$ cat config.mk
export PLATFORM = ihp-sg13g2
export DESIGN_NAME = wave_capture_arbiter
export DESIGN_NICKNAME = d
export VERILOG_FILES = /design/src/rtl/wave_pkg.sv /design/src/rtl/wave_voice_capture.sv /design/src/rtl/wave_capture_arbiter.sv
export SDC_FILE = /design/constraint.sdc
export NUM_CORES = 1
export LEC_CHECK = 0
export CAP_MARGIN = 20
export CORE_ASPECT_RATIO = 0.5
export CORE_MARGIN = 25
export CORE_UTILIZATION = 60
export CTS_CLUSTER_SIZE = 8
export DETAILED_ROUTE_END_ITERATION = 7
export DONT_BUFFER_PORTS = 1
export PLACE_DENSITY = 0.79
export RECOVER_POWER = 25
export SYNTH_ARGS = -nofsm -noshare
export SYNTH_HDL_FRONTEND = slang
export SYNTH_SLANG_ARGS = --single-unit
$ cat constraint.sdc
create_clock -name clk -period 3.4 [get_ports clk]
set_input_delay 0.17 -clock clk [delete_from_list [all_inputs] [get_ports clk]]
set_output_delay 0.17 -clock clk [all_outputs]
set_load 0.03 [all_outputs]
$ cat src/rtl/wave_pkg.sv
// Shared types, sizes and sample conversion for the wave capture block.
package wave_pkg;
  localparam int SAMPLES_PER_WAVE = 256;
  localparam int WAVE_INDEX_W     = 8;
  localparam int VOICE_W          = 2;
  localparam int NUM_VOICES       = 4;
  localparam int SAMPLE_W         = 16;
  localparam int DISP_W           = 8;
  localparam int WR_ADDR_W        = VOICE_W + 1 + WAVE_INDEX_W;

  typedef enum logic [1:0] {
    ARMED   = 2'd0,
    CAPTURE = 2'd1,
    DONE    = 2'd2
  } voice_state_e;

  typedef struct packed {
    logic [WAVE_INDEX_W-1:0] index;
    logic [DISP_W-1:0]       data;
  } wave_entry_t;

  // Signed 16-bit to unsigned 8-bit, midscale 128.
  function automatic logic [DISP_W-1:0] to_display(input logic [SAMPLE_W-1:0] s);
    return {~s[SAMPLE_W-1], s[SAMPLE_W-2 -: DISP_W-1]};
  endfunction
endpackage

$ cat src/rtl/wave_voice_capture.sv
// One voice: ARMED/CAPTURE/DONE capture FSM, index counter and 1-entry holding register.
// WAVE_CAPTURE_TRIGGER_EN selects rising-zero-crossing trigger; otherwise free-running.
module wave_voice_capture
  import wave_pkg::*;
(
  input  logic                clk,
  input  logic                reset,
  input  logic                sample_valid,
  input  logic [SAMPLE_W-1:0] sample,
  input  logic                enable,
  input  logic                grant,
  input  logic                flip,
  output logic                pending,
  output logic                done,
  output wave_entry_t         entry,
  output logic                ovf_pulse
);
  voice_state_e            state, state_nx;
  logic [WAVE_INDEX_W-1:0] idx, idx_nx;
  logic                    pend_nx;
  wave_entry_t             entry_nx;
  logic                    trig, state_ok, hold_free;
`ifdef WAVE_CAPTURE_TRIGGER_EN
  logic                    prev_neg, prev_nx;
`endif

  always_ff @(posedge clk or posedge reset) begin
    if (reset) begin
      state    <= ARMED;
      idx      <= '0;
      pending  <= 1'b0;
      entry    <= '0;
`ifdef WAVE_CAPTURE_TRIGGER_EN
      prev_neg <= 1'b0;
`endif
    end else begin
      state    <= state_nx;
      idx      <= idx_nx;
      pending  <= pend_nx;
      entry    <= entry_nx;
`ifdef WAVE_CAPTURE_TRIGGER_EN
      prev_neg <= prev_nx;
`endif
    end
  end

  always_comb begin
    state_nx  = state;
    idx_nx    = idx;
    pend_nx   = pending & ~grant;
    entry_nx  = entry;
    ovf_pulse = 1'b0;
`ifdef WAVE_CAPTURE_TRIGGER_EN
    prev_nx = prev_neg;
    trig    = prev_neg & ~sample[SAMPLE_W-1];
    if (enable && sample_valid && state == ARMED) prev_nx = sample[SAMPLE_W-1];
`else
    trig = 1'b1;
`endif
    state_ok  = (state == CAPTURE) || (state == ARMED && trig);
    // A slot being granted this cycle can take the new sample.
    hold_free = ~pending | grant;
    if (enable && sample_valid && state_ok) begin
      if (hold_free) begin
        pend_nx  = 1'b1;
        entry_nx = '{index: idx, data: to_display(sample)};
        idx_nx   = idx + 1'b1;
        state_nx = (idx == WAVE_INDEX_W'(SAMPLES_PER_WAVE-1)) ? DONE : CAPTURE;
      end else begin
        ovf_pulse = 1'b1;
      end
    end
    // Abort leaves any pending entry to drain through the arbiter.
    if (!enable || flip) begin
      state_nx = ARMED;
      idx_nx   = '0;
    end
  end

  assign done = (state == DONE);
endmodule

$ cat src/rtl/wave_capture_arbiter.sv
// Four-voice wave capture: round-robin write arbiter, double-buffer flip, sticky overflow.
// Build option WAVE_CAPTURE_TRIGGER_EN enables zero-crossing triggering in each voice.
module wave_capture_arbiter
  import wave_pkg::*;
(
  input  logic                           clk,
  input  logic                           reset,
  input  logic [NUM_VOICES-1:0]          sample_valid,
  input  logic [NUM_VOICES*SAMPLE_W-1:0] sample_in,
  input  logic [NUM_VOICES-1:0]          voice_en,
  input  logic                           display_idle,
  output logic                           wr_en,
  output logic [WR_ADDR_W-1:0]           wr_address,
  output logic [DISP_W-1:0]              wr_data,
  output logic                           read_index,
  output logic                           overflow
);
  logic [NUM_VOICES-1:0]   pend, done, ovf, gnt;
  wave_entry_t [NUM_VOICES-1:0] entries;
  logic [VOICE_W-1:0]      rr_ptr, gnt_id, cand;
  logic                    gnt_vld, flip;

  for (genvar v = 0; v < NUM_VOICES; v++) begin : g_voice
    wave_voice_capture u_voice (
      .clk          (clk),
      .reset        (reset),
      .sample_valid (sample_valid[v]),
      .sample       (sample_in[v*SAMPLE_W +: SAMPLE_W]),
      .enable       (voice_en[v]),
      .grant        (gnt[v]),
      .flip         (flip),
      .pending      (pend[v]),
      .done         (done[v]),
      .entry        (entries[v]),
      .ovf_pulse    (ovf[v])
    );
  end

  // rr_ptr names the voice with highest priority this cycle.
  always_comb begin
    gnt     = '0;
    gnt_id  = '0;
    gnt_vld = 1'b0;
    cand    = '0;
    for (int k = 0; k < NUM_VOICES; k++) begin
      cand = rr_ptr + VOICE_W'(k);
      if (!gnt_vld && pend[cand]) begin
        gnt_vld = 1'b1;
        gnt_id  = cand;
      end
    end
    if (gnt_vld) gnt[gnt_id] = 1'b1;
  end

  assign flip = (&(done | ~voice_en)) & ~(|pend) & display_idle;

  always_ff @(posedge clk or posedge reset) begin
    if (reset) begin
      rr_ptr     <= '0;
      wr_en      <= 1'b0;
      wr_address <= '0;
      wr_data    <= '0;
      read_index <= 1'b0;
      overflow   <= 1'b0;
    end else begin
      wr_en    <= gnt_vld;
      overflow <= overflow | (|ovf);
      if (gnt_vld) begin
        rr_ptr     <= gnt_id + 1'b1;
        wr_address <= {gnt_id, ~read_index, entries[gnt_id].index};
        wr_data    <= entries[gnt_id].data;
      end
      if (flip) read_index <= ~read_index;
    end
  end
endmodule

==> Flow_metrics.wiki, run 1 <==
{| class="wikitable"
! Metric !! Value
|-
| Outcome || complete, but fails checks
|-
| Violated checks || max-fanout violations
|-
| Number of gates given a new drive strength after cts || 0
|-
| Fillers || 705
|-
| Post-synthesis average cell area || 18.1 um2
|-
| Critical path endpoint category || flop
|-
| Critical path type || reg -> reg
|-
| Tap cells || 0
|-
| Data required time at the worst endpoint || 3.64 ns
|-
| Post-synthesis compound-gate area fraction || 0.144
|-
| Leakage || 430 nW
|-
| Critical Path AT || 2.32 ns
|-
| Post-synthesis instance area || 11,700 um2
|-
| Worst-case hold slack || 0.0139 ns
|-
| Min-delay worst type || in -> reg
|-
| Port bufs || 0
|-
| Biggest area consumer among synthesized cells || sg13g2_dfrbpq_1
|-
| Setup repair after global routing missed its margin || false
|-
| DRC violation count after routing || 0
|-
| Clk Latency, worst-skew pair || 0.37 ns
|-
| Final-report hold violation count || 0
|-
| Number of max-fanout violations in the final report || 1
|-
| Overflow left after global routing || 0
|-
| Detailed-routing iteration count for the pre-antenna-repair pass || 4
|-
| GP Congestion || 0.494
|-
| Overall power after layout || 0.00571 W
|-
| Worst Setup Slack, final || 1.32 ns
|-
| First-pass GRT wire length || 37,500 um
|-
| Sequential cell area in the final layout || 6470 um2
|-
| Multi-input gate area in the final layout || 4430 um2
|-
| Min Tclk post-route || 2.08 ns
|-
| Proportion of layout cells with a drive suffix above 1 || 0.0759
|-
| Type of element launching the critical path || flop
|-
| Half-perimeter wire length after placement || 16,500 um
|-
| Clock Skew || 0.0103 ns
|-
| Area fraction in and, or, nand and nor cells after synthesis || 0.153
|-
| Maximum number of pins on one net before global-route repair || 17
|-
| CTS tree || done
|-
| Die Span Y || 149 um
|-
| Cell at the slowest stage of the critical path || sg13g2_nand4_1
|-
| Remaining max-slew budget at the tightest pin || 0.702
|-
| Average wire per cell in the routed design || 32.3 um
|-
| Worst-path clk slew || 0.03 ns
|-
| Total wire length after detailed routing || 24,200 um
|-
| Final Max Tran Viols || 0
|-
| Maximum operating frequency || 481 MHz
|-
| Overall global routing resource usage || 0.0884
|-
| Final-stage net count || 824
|-
| Total nets after synthesis || 725
|-
| Final setup violation count || 0
|-
| Number of top-level design ports || 97
|-
| Initial antenna violation count || 0
|-
| ANT nets after route || 0
|-
| Area share of the largest cell type after synthesis || 0.550
|-
| PD cells || 415 nW/um2
|-
| Yosys warnings || 1
|-
| Per-cell via count in the routed design || 6.91
|-
| Width of the die || 248 um
|-
| Delay of the slowest critical-path stage || 0.61 ns
|-
| Cell class contributing the biggest share of worst-path delay || simple AND/OR/NAND/NOR gates
|-
| Cell count after synthesis || 650
|-
| Transition time of the tightest slew-check pin || 0.748 ns
|-
| Biggest area contributors in the synthesized netlist || sg13g2_dfrbpq_1 55%, sg13g2_o21ai_1 7.2%, sg13g2_mux2_1 6.0%
|-
| Core occupancy in the finished layout || 0.738
|-
| Share of the clock period used by the worst path after layout || 0.612
|-
| Count of inserted antenna diode cells || 0
|-
| Number of sinks handled by clock tree synthesis || 132
|-
| Aggregate negative setup slack || 0 ns
|-
| Buffers & Inverters on Critical Path || 2
|-
| Total of flip-flops plus latches after synthesis || 132
|-
| Multiplexer area fraction after synthesis || 0.0602
|-
| Top FF cell, synth || sg13g2_dfrbpq_1
|-
| Synth unique cells || 35
|-
| Proportion of synthesized chip area in sequential cells || 0.550
|-
| Number of global-route vias before repair || 5,271
|-
| CP max FO || 8
|-
| Number of clock buffers inserted by TritonCTS || 49
|-
| DRC violation total after the first TritonRoute iteration || 428
|-
| Main combinational cell family by area after synthesis || simple AND/OR/NAND/NOR gates
|-
| Count of max-cap constraint violations || 0
|-
| Std-Cell Rows || 25
|-
| Commonest cells after routing, fill and taps aside || 132 x sg13g2_dfrbpq_1, 93 x sg13g2_o21ai_1, 58 x sg13g2_buf_1
|-
| Die Footprint || 36,900 um2
|-
| Worst setup timing slack at the placement stage || 1.45 ns
|-
| Max Root-Sink Buffers || 3
|-
| Worst-path cell chain || nor2_2 -> and2_1 -> inv_4 -> a21oi_2 -> nand4_1 -> buf_1 -> nand2_1 -> o21ai_1
|-
| Parity-gate share of the synthesized area counting xor and xnor cells || 0.0198
|-
| Max IR drop VDD || 0.00621 V
|-
| Post-synthesis to final-layout area growth || 17.1%
|-
| Buffer type at the clock tree root || sg13g2_buf_8
|-
| Commonest non-fill, non-tap cell in the layout || sg13g2_dfrbpq_1
|-
| Area inside the core boundary || 18,600 um2
|-
| Total number of vias || 5,190
|-
| Starting utilization of the core area || 0.630
|-
| H-tree depth || 5
|}
worst reg2reg max path: stages (launching register included):
cell and delay, ns:
sg13g2_dfrbpq_1 0.26, sg13g2_nor2_2 0.14, sg13g2_and2_1 0.24, sg13g2_inv_4 0.09, sg13g2_a21oi_2 0.07, sg13g2_nand4_1 0.61
sg13g2_buf_1 0.27, sg13g2_nand2_1 0.17, sg13g2_o21ai_1 0.09
worst paths after layout:
kind | startpoint | to | slack, ns | depth (start not counted)
min reg2reg | g_voice[2].u_voice.state[0] | g_voice[2].u_voice.state[0] | 0.30 | 2
min | voice_en[2] | g_voice[2].u_voice.pending | 0.01 | 2
max | g_voice[0].u_voice.pending | g_voice[0].u_voice.state[1] | 1.32 | 8
max reg2reg | g_voice[0].u_voice.pending | g_voice[0].u_voice.state[1] | 1.32 | 8
min in group asynchronous | reset | g_voice[0].u_voice.entry[15] | 0.15 | 1
max in group asynchronous | reset | wr_data[1] | 2.45 | 4
where the power goes:
group	switching (W)	internal (W)	total, W
registers	0.000270	0.00255	0.00282
logic	0.000547	0.000356	0.000903
clock network	0.000591	0.00140	0.00199
cells by family after synthesis:
logic type | Yosys count
compound gates | 167
xor+xnor | 16
buf+inv | 98
flops | 132
mux | 39
simple gates | 198
per-stage QoR:
| step | cell area (um2) | cells |
|---|---|---|
| floorplan | 11700 | 650 |
| global placement | 11600 | 659 |
| detailed placement | 11600 | 659 |
| CTS | 13800 | 751 |
| global route | 13800 | 751 |
| finish | 13800 | 751 |
cell usage after synthesis (2+ instances only):
cell type,n
sg13g2_a221oi_1,21
sg13g2_buf_8,5
sg13g2_a21o_1,9
sg13g2_and2_1,12
sg13g2_mux2_1,39
sg13g2_xnor2_1,8
sg13g2_nor2_1,45
sg13g2_nand2_1,41
sg13g2_nor2_2,2
sg13g2_buf_2,11
sg13g2_buf_1,25
sg13g2_inv_1,48
sg13g2_a21oi_2,2
sg13g2_or2_1,4
sg13g2_and4_1,3
sg13g2_nand3_1,9
sg13g2_or3_1,5
sg13g2_nand3b_1,6
sg13g2_xor2_1,8
sg13g2_nor2b_1,10
sg13g2_nor4_1,2
sg13g2_dfrbpq_1,132
sg13g2_and3_1,18
sg13g2_buf_16,2
sg13g2_nand4_1,12
sg13g2_nand2b_1,18
sg13g2_o21ai_1,93
sg13g2_a21oi_1,31
sg13g2_nor3_1,8
sg13g2_buf_4,6
sg13g2_a22oi_1,11
cell type report:
type                       instances  share of cell area
timing repair buffer              97              0.0769
clock buffer                      49               0.109
sequential                       132               0.470
inverter                          49              0.0198
clock inverter                     4             0.00158
multi-input combinational        420               0.322
sequential cells by signal, summed over array words and instances (netlist names):
| register | count |
|---|---|
| g_voice.u_voice.entry | 64 |
| g_voice.u_voice.idx | 32 |
| g_voice.u_voice.pending | 4 |
| g_voice.u_voice.state | 8 |
| overflow | 1 |
| read_index | 1 |
| rr_ptr | 2 |
| wr_address | 11 |
| wr_data | 8 |
| wr_en | 1 |
what timing repair did:
item / 4_1_cts / 5_1_grt
endpoints found under the hold margin: 66 / 0
setup buffers: 0 / 0
hold buffers: 39 / 0
endpoints found under the setup margin: 0 / 0
metal layers:
layer   track usage  up-vias  wire length, um  share of wire
Metal4      0.00180        4             1190          0.049
Metal3        0.143      195            11000           0.45
Metal2        0.218     2447            12100           0.50
Metal1            -     2544                -              -
Metal5            0        -                8        0.00033
(Power assumes the default switching activity.)
==> run 2: changes to the inputs <==
Settings changed: ABC_AREA set to 1.
Clock period 3.4 ns to 2.1 ns, I/O delays scaled along.
==> Flow_metrics.wiki, run 2 <==
{| class="wikitable"
! Metric !! Value
|-
| Proportion of synthesized chip area in sequential cells || 0.526 (was 0.550)
|-
| Worst Setup Slack, final || 0.214 ns (was 1.32 ns)
|-
| Transition time of the tightest slew-check pin || 0.295 ns (was 0.748 ns)
|-
| Worst-path cell chain || buf_1 -> nand2_2 -> inv_1 -> nor2_1 -> nor2_1 -> nor2_2 -> nand3_1 -> nand2_1 -> nor2b_2 -> nand2_2 -> nand2_1 -> nand2_1 -> buf_1 -> buf_1 -> nand2_1 -> o21ai_1 (was nor2_2 -> and2_1 -> inv_4 -> a21oi_2 -> nand4_1 -> buf_1 -> nand2_1 -> o21ai_1)
|-
| Biggest register || g_voice.u_voice.entry (unchanged)
|-
| Post-synthesis average cell area || 15.0 um2 (was 18.1 um2)
|-
| Critical Path AT || 2.10 ns (was 2.32 ns)
|-
| Final setup violation count || 0 (unchanged)
|-
| Uppermost metal layer occupied by signal nets || Metal5 (unchanged)
|-
| Min-delay worst type || in -> reg (unchanged)
|-
| Total nets after synthesis || 894 (was 725)
|-
| Outcome || complete, but fails checks (unchanged)
|-
| End point of the most critical hold path || g_voice[0].u_voice.pending (was g_voice[2].u_voice.pending)
|-
| Per-cell via count in the routed design || 6.20 (was 6.91)
|-
| Leakage || 455 nW (was 430 nW)
|-
| First-pass GRT wire length || 40,600 um (was 37,500 um)
|-
| Clock power share || 0.295 (was 0.348)
|-
| Number of sinks handled by clock tree synthesis || 132 (unchanged)
|-
| Power Internal || 0.00755 W (was 0.00430 W)
|-
| Synth unique cells || 28 (was 35)
|-
| Cell repeated most along the worst path || sg13g2_nand2_1
|-
| Max Root-Sink Buffers || 3 (unchanged)
|-
| DRC violation count after routing || 0 (unchanged)
|-
| Critical path endpoint category || flop (unchanged)
|-
| Area share of the largest cell type after synthesis || 0.526 (was 0.550)
|-
| Count of inserted antenna diode cells || 0 (unchanged)
|-
| Reg-to-reg setup timing slack || 0.21 ns (was 1.32 ns)
|-
| Combinational fraction of design power || 0.269 (was 0.158)
|-
| Total of flip-flops plus latches after synthesis || 132 (unchanged)
|-
| Die Footprint || 38,200 um2 (was 36,900 um2)
|-
| Average wire per cell in the routed design || 27.1 um (was 32.3 um)
|-
| Routed Metal2 length || 13,300 um (was 12,100 um)
|-
| Maximum number of pins on one net before global-route repair || 17 (unchanged)
|-
| Remaining max-slew budget at the tightest pin || 0.882 (was 0.702)
|-
| Die Span Y || 151 um (was 149 um)
|-
| Violated checks || max-fanout violations (unchanged)
|-
| Number of max-fanout violations in the final report || 1 (unchanged)
|-
| Buffer type at the clock tree root || sg13g2_buf_8 (unchanged)
|-
| Commonest cells after routing, fill and taps aside || 178 x sg13g2_nand2_1, 131 x sg13g2_dfrbpq_1, 102 x sg13g2_nand3_1 (was 132 x sg13g2_dfrbpq_1, 93 x sg13g2_o21ai_1, 58 x sg13g2_buf_1)
|-
| Share of the clock period used by the worst path after layout || 0.898 (was 0.612)
|-
| Final Max Tran Viols || 0 (unchanged)
|-
| Proportion of layout cells with a drive suffix above 1 || 0.0795 (was 0.0759)
|-
| Multi-input gate area in the final layout || 4690 um2 (was 4430 um2)
|-
| DRC violation total after the first TritonRoute iteration || 499 (was 428)
|-
| Post-synthesis to final-layout area growth || 17.9% (was 17.1%)
|-
| Overall global routing resource usage || 0.0901 (was 0.0884)
|-
| Reg-to-reg startpoint || rr_ptr[0] (was g_voice[0].u_voice.pending)
|-
| Psw || 0.00328 W (was 0.00141 W)
|-
| Beginning of the worst hold path || voice_en[0] (was voice_en[2])
|-
| Min Tclk post-route || 1.89 ns (was 2.08 ns)
|-
| Delay of the slowest critical-path stage || 0.23 ns (was 0.61 ns)
|-
| Worst-path clk slew || 0.02 ns (was 0.03 ns)
|-
| Max FFs per register || 64 (unchanged)
|-
| Worst flop-to-flop path endpoint || g_voice[1].u_voice.entry[6] (was g_voice[0].u_voice.state[1])
|-
| Number of top-level design ports || 97 (unchanged)
|-
| Biggest area consumer among synthesized cells || sg13g2_dfrbpq_1 (unchanged)
|-
| Setup repair after global routing missed its margin || false (unchanged)
|-
| Starting utilization of the core area || 0.620 (was 0.630)
|-
| Number of global-route vias before repair || 5,961 (was 5,271)
|-
| Top FF cell, synth || sg13g2_dfrbpq_1 (unchanged)
|-
| Path depth of the worst reg2reg path || 16 (was 8)
|-
| Clock Skew || 0.00614 ns (was 0.0103 ns)
|-
| Cell count of the worst hold path || 4 (was 2)
|-
| Final-report hold violation count || 0 (unchanged)
|-
| Sequential cell area in the final layout || 6470 um2 (about the same)
|-
| Commonest cells in the netlist || 178 x sg13g2_nand2_1, 132 x sg13g2_dfrbpq_1, 102 x sg13g2_nand3_1 (was 132 x sg13g2_dfrbpq_1, 93 x sg13g2_o21ai_1, 48 x sg13g2_inv_1)
|-
| Fillers || 807 (was 705)
|-
| Clk Latency, worst-skew pair || 0.37 ns (about the same)
|-
| CTS tree || done (unchanged)
|-
| Fraction of power spent switching nets || 0.303 (was 0.247)
|-
| Type of element launching the critical path || flop (unchanged)
|-
| GP Congestion || 0.459 (was 0.494)
|-
| Final-stage net count || 1,029 (was 824)
|-
| Cell with the most instances after synthesis || sg13g2_nand2_1 (was sg13g2_dfrbpq_1)
|-
| Overflow left after global routing || 0 (unchanged)
|-
| Count of max-cap constraint violations || 0 (unchanged)
|-
| Area inside the core boundary || 19,900 um2 (was 18,600 um2)
|-
| Max IR drop VDD || 0.0176 V (was 0.00621 V)
|-
| Post-synthesis instance area || 12,300 um2 (was 11,700 um2)
|-
| H-tree depth || 5 (unchanged)
|-
| Half-perimeter wire length after placement || 18,600 um (was 16,500 um)
|-
| Std-Cell Rows || 26 (was 25)
|-
| Data required time at the worst endpoint || 2.32 ns (was 3.64 ns)
|-
| CP max FO || 8 (unchanged)
|-
| Total wire length after detailed routing || 25,900 um (was 24,200 um)
|-
| Critical path type || reg -> reg (unchanged)
|-
| Metal4 Wirelength || 1390 um (was 1190 um)
|-
| Part of the power in registers || 0.436 (was 0.494)
|-
| WL Metal3 || 11,200 um (was 11,000 um)
|-
| Total number of vias || 5,924 (was 5,190)
|-
| Detailed-routing iteration count for the pre-antenna-repair pass || 4 (unchanged)
|-
| Initial antenna violation count || 0 (unchanged)
|-
| Cell at the slowest stage of the critical path || sg13g2_dfrbpq_2 (was sg13g2_nand4_1)
|-
| Leading registers by flop count || g_voice.u_voice.entry (64), g_voice.u_voice.idx (32), wr_address (11) (unchanged)
|-
| ANT nets after route || 0 (unchanged)
|-
| Number of clock buffers inserted by TritonCTS || 49 (unchanged)
|-
| Commonest non-fill, non-tap cell in the layout || sg13g2_nand2_1 (was sg13g2_dfrbpq_1)
|-
| Tap cells || 0 (unchanged)
|-
| Cell count after synthesis || 819 (was 650)
|-
| Port bufs || 0 (unchanged)
|-
| Aggregate negative setup slack || 0 ns (unchanged)
|-
| Biggest area contributors in the synthesized netlist || sg13g2_dfrbpq_1 53%, sg13g2_nand2_1 10%, sg13g2_nand3_1 7.5% (was sg13g2_dfrbpq_1 55%, sg13g2_o21ai_1 7.2%, sg13g2_mux2_1 6.0%)
|-
| Yosys warnings || 1 (unchanged)
|-
| Width of the die || 253 um (was 248 um)
|-
| PD cells || 746 nW/um2 (was 415 nW/um2)
|-
| Maximum operating frequency || 530 MHz (was 481 MHz)
|-
| Worst setup timing slack at the placement stage || 0.225 ns (was 1.45 ns)
|}
[run 2: changes by cell type in the layout (fill, tap and decap cells not counted), moves of 23 or more]
| cell | before | now |
|---|---|---|
| sg13g2_nand2_1 | 41 | 178 |
| sg13g2_nand3_1 | 9 | 102 |
| sg13g2_inv_1 | 52 | 99 |
| sg13g2_mux2_1 | 39 | 0 |
| sg13g2_nor2b_1 | 10 | 42 |
| sg13g2_o21ai_1 | 93 | 64 |
| sg13g2_buf_1 | 58 | 81 |
[run 2: worst max-delay path by stage]
stage / startpoint / to / slack (ns) / depth (start not counted)
2_1_floorplan: rr_ptr[0] / g_voice[3].u_voice.entry[11] / 0.62 / 15
4_1_cts: rr_ptr[0] / g_voice[2].u_voice.entry[12] / 0.19 / 13
6_report: rr_ptr[0] / g_voice[1].u_voice.entry[6] / 0.21 / 16
3_3_place_gp: rr_ptr[0] / g_voice[3].u_voice.state[1] / 0.31 / 14
3_5_place_dp: rr_ptr[0] / g_voice[3].u_voice.state[1] / 0.22 / 14
5_1_grt: rr_ptr[0] / g_voice[1].u_voice.entry[6] / 0.03 / 16
[run 2: power by group through the flow]
stage / combinational, W / sequential (W) / clock (W)
6_report: 0.00291 / 0.00472 / 0.00320
5_1_grt: 0.00323 / 0.00477 / 0.00335
4_1_cts: 0.00277 / 0.00472 / 0.00320
3_5_place_dp: 0.00268 / 0.00474 / 0
3_3_place_gp: 0.00258 / 0.00473 / 0
2_1_floorplan: 0.00234 / 0.00459 / 0
[run 2: routing by layer]
| metal | global-route usage | vias to the layer above |
|---|---|---|
| Metal3 | 0.141 | 230 |
| Metal2 | 0.223 | 2683 |
| Metal5 | 0 | - |
| Metal4 | 0.00490 | 5 |
| Metal1 | - | 3006 |
[run 2: worst max-delay path, delay by kind of cell (launching register included)]
family                 cells  cell delay [ns]
AND/OR/NAND/NOR           11             0.94
flip-flops                 1             0.23
buffers and inverters      4             0.50
AO/OA/AOI/OAI              1             0.08
[run 2: repair_timing]
item	in CTS	in global routing
hold buffers	40	0
hold endpoints to repair	47	0
setup buffers	0	2
endpoints found under the setup margin	0	16
gates resized for setup	0	2
[run 2: layout make-up]
| type | count | share of cell area |
|---|---|---|
| Sequential cell | 132 | 0.446 |
| Multi-Input combinational cell | 548 | 0.323 |
| Clock buffer | 49 | 0.104 |
| Timing Repair Buffer | 127 | 0.0897 |
| Inverter | 96 | 0.0361 |
| Clock inverter | 4 | 0.00150 |
[run 2: through the flow]
step	instance area [um2]	power [W]	utilization	std cells	hold slack [ns]
2_1_floorplan	12300	0.00694	-	819	0.186
3_3_place_gp	12300	0.00730	0.620	862	0.188
3_5_place_dp	12300	0.00742	0.620	862	0.193
4_1_cts	14500	0.0107	0.730	955	0.0195
5_1_grt	14500	0.0114	0.731	956	0.0410
6_report	14500	0.0108	0.731	956	0.0381
[run 2: cells by family (layout without fill, tap and decap cells)]
group | count (synthesis) | after routing | share of synthesized area
AO/OA/AOI/OAI | 80 | 80 | 0.0605
XOR/XNOR | 7 | 7 | 0.00826
buffers and inverters | 139 | 276 | 0.0933
flip-flops | 132 | 132 | 0.526
AND/OR/NAND/NOR | 461 | 461 | 0.312
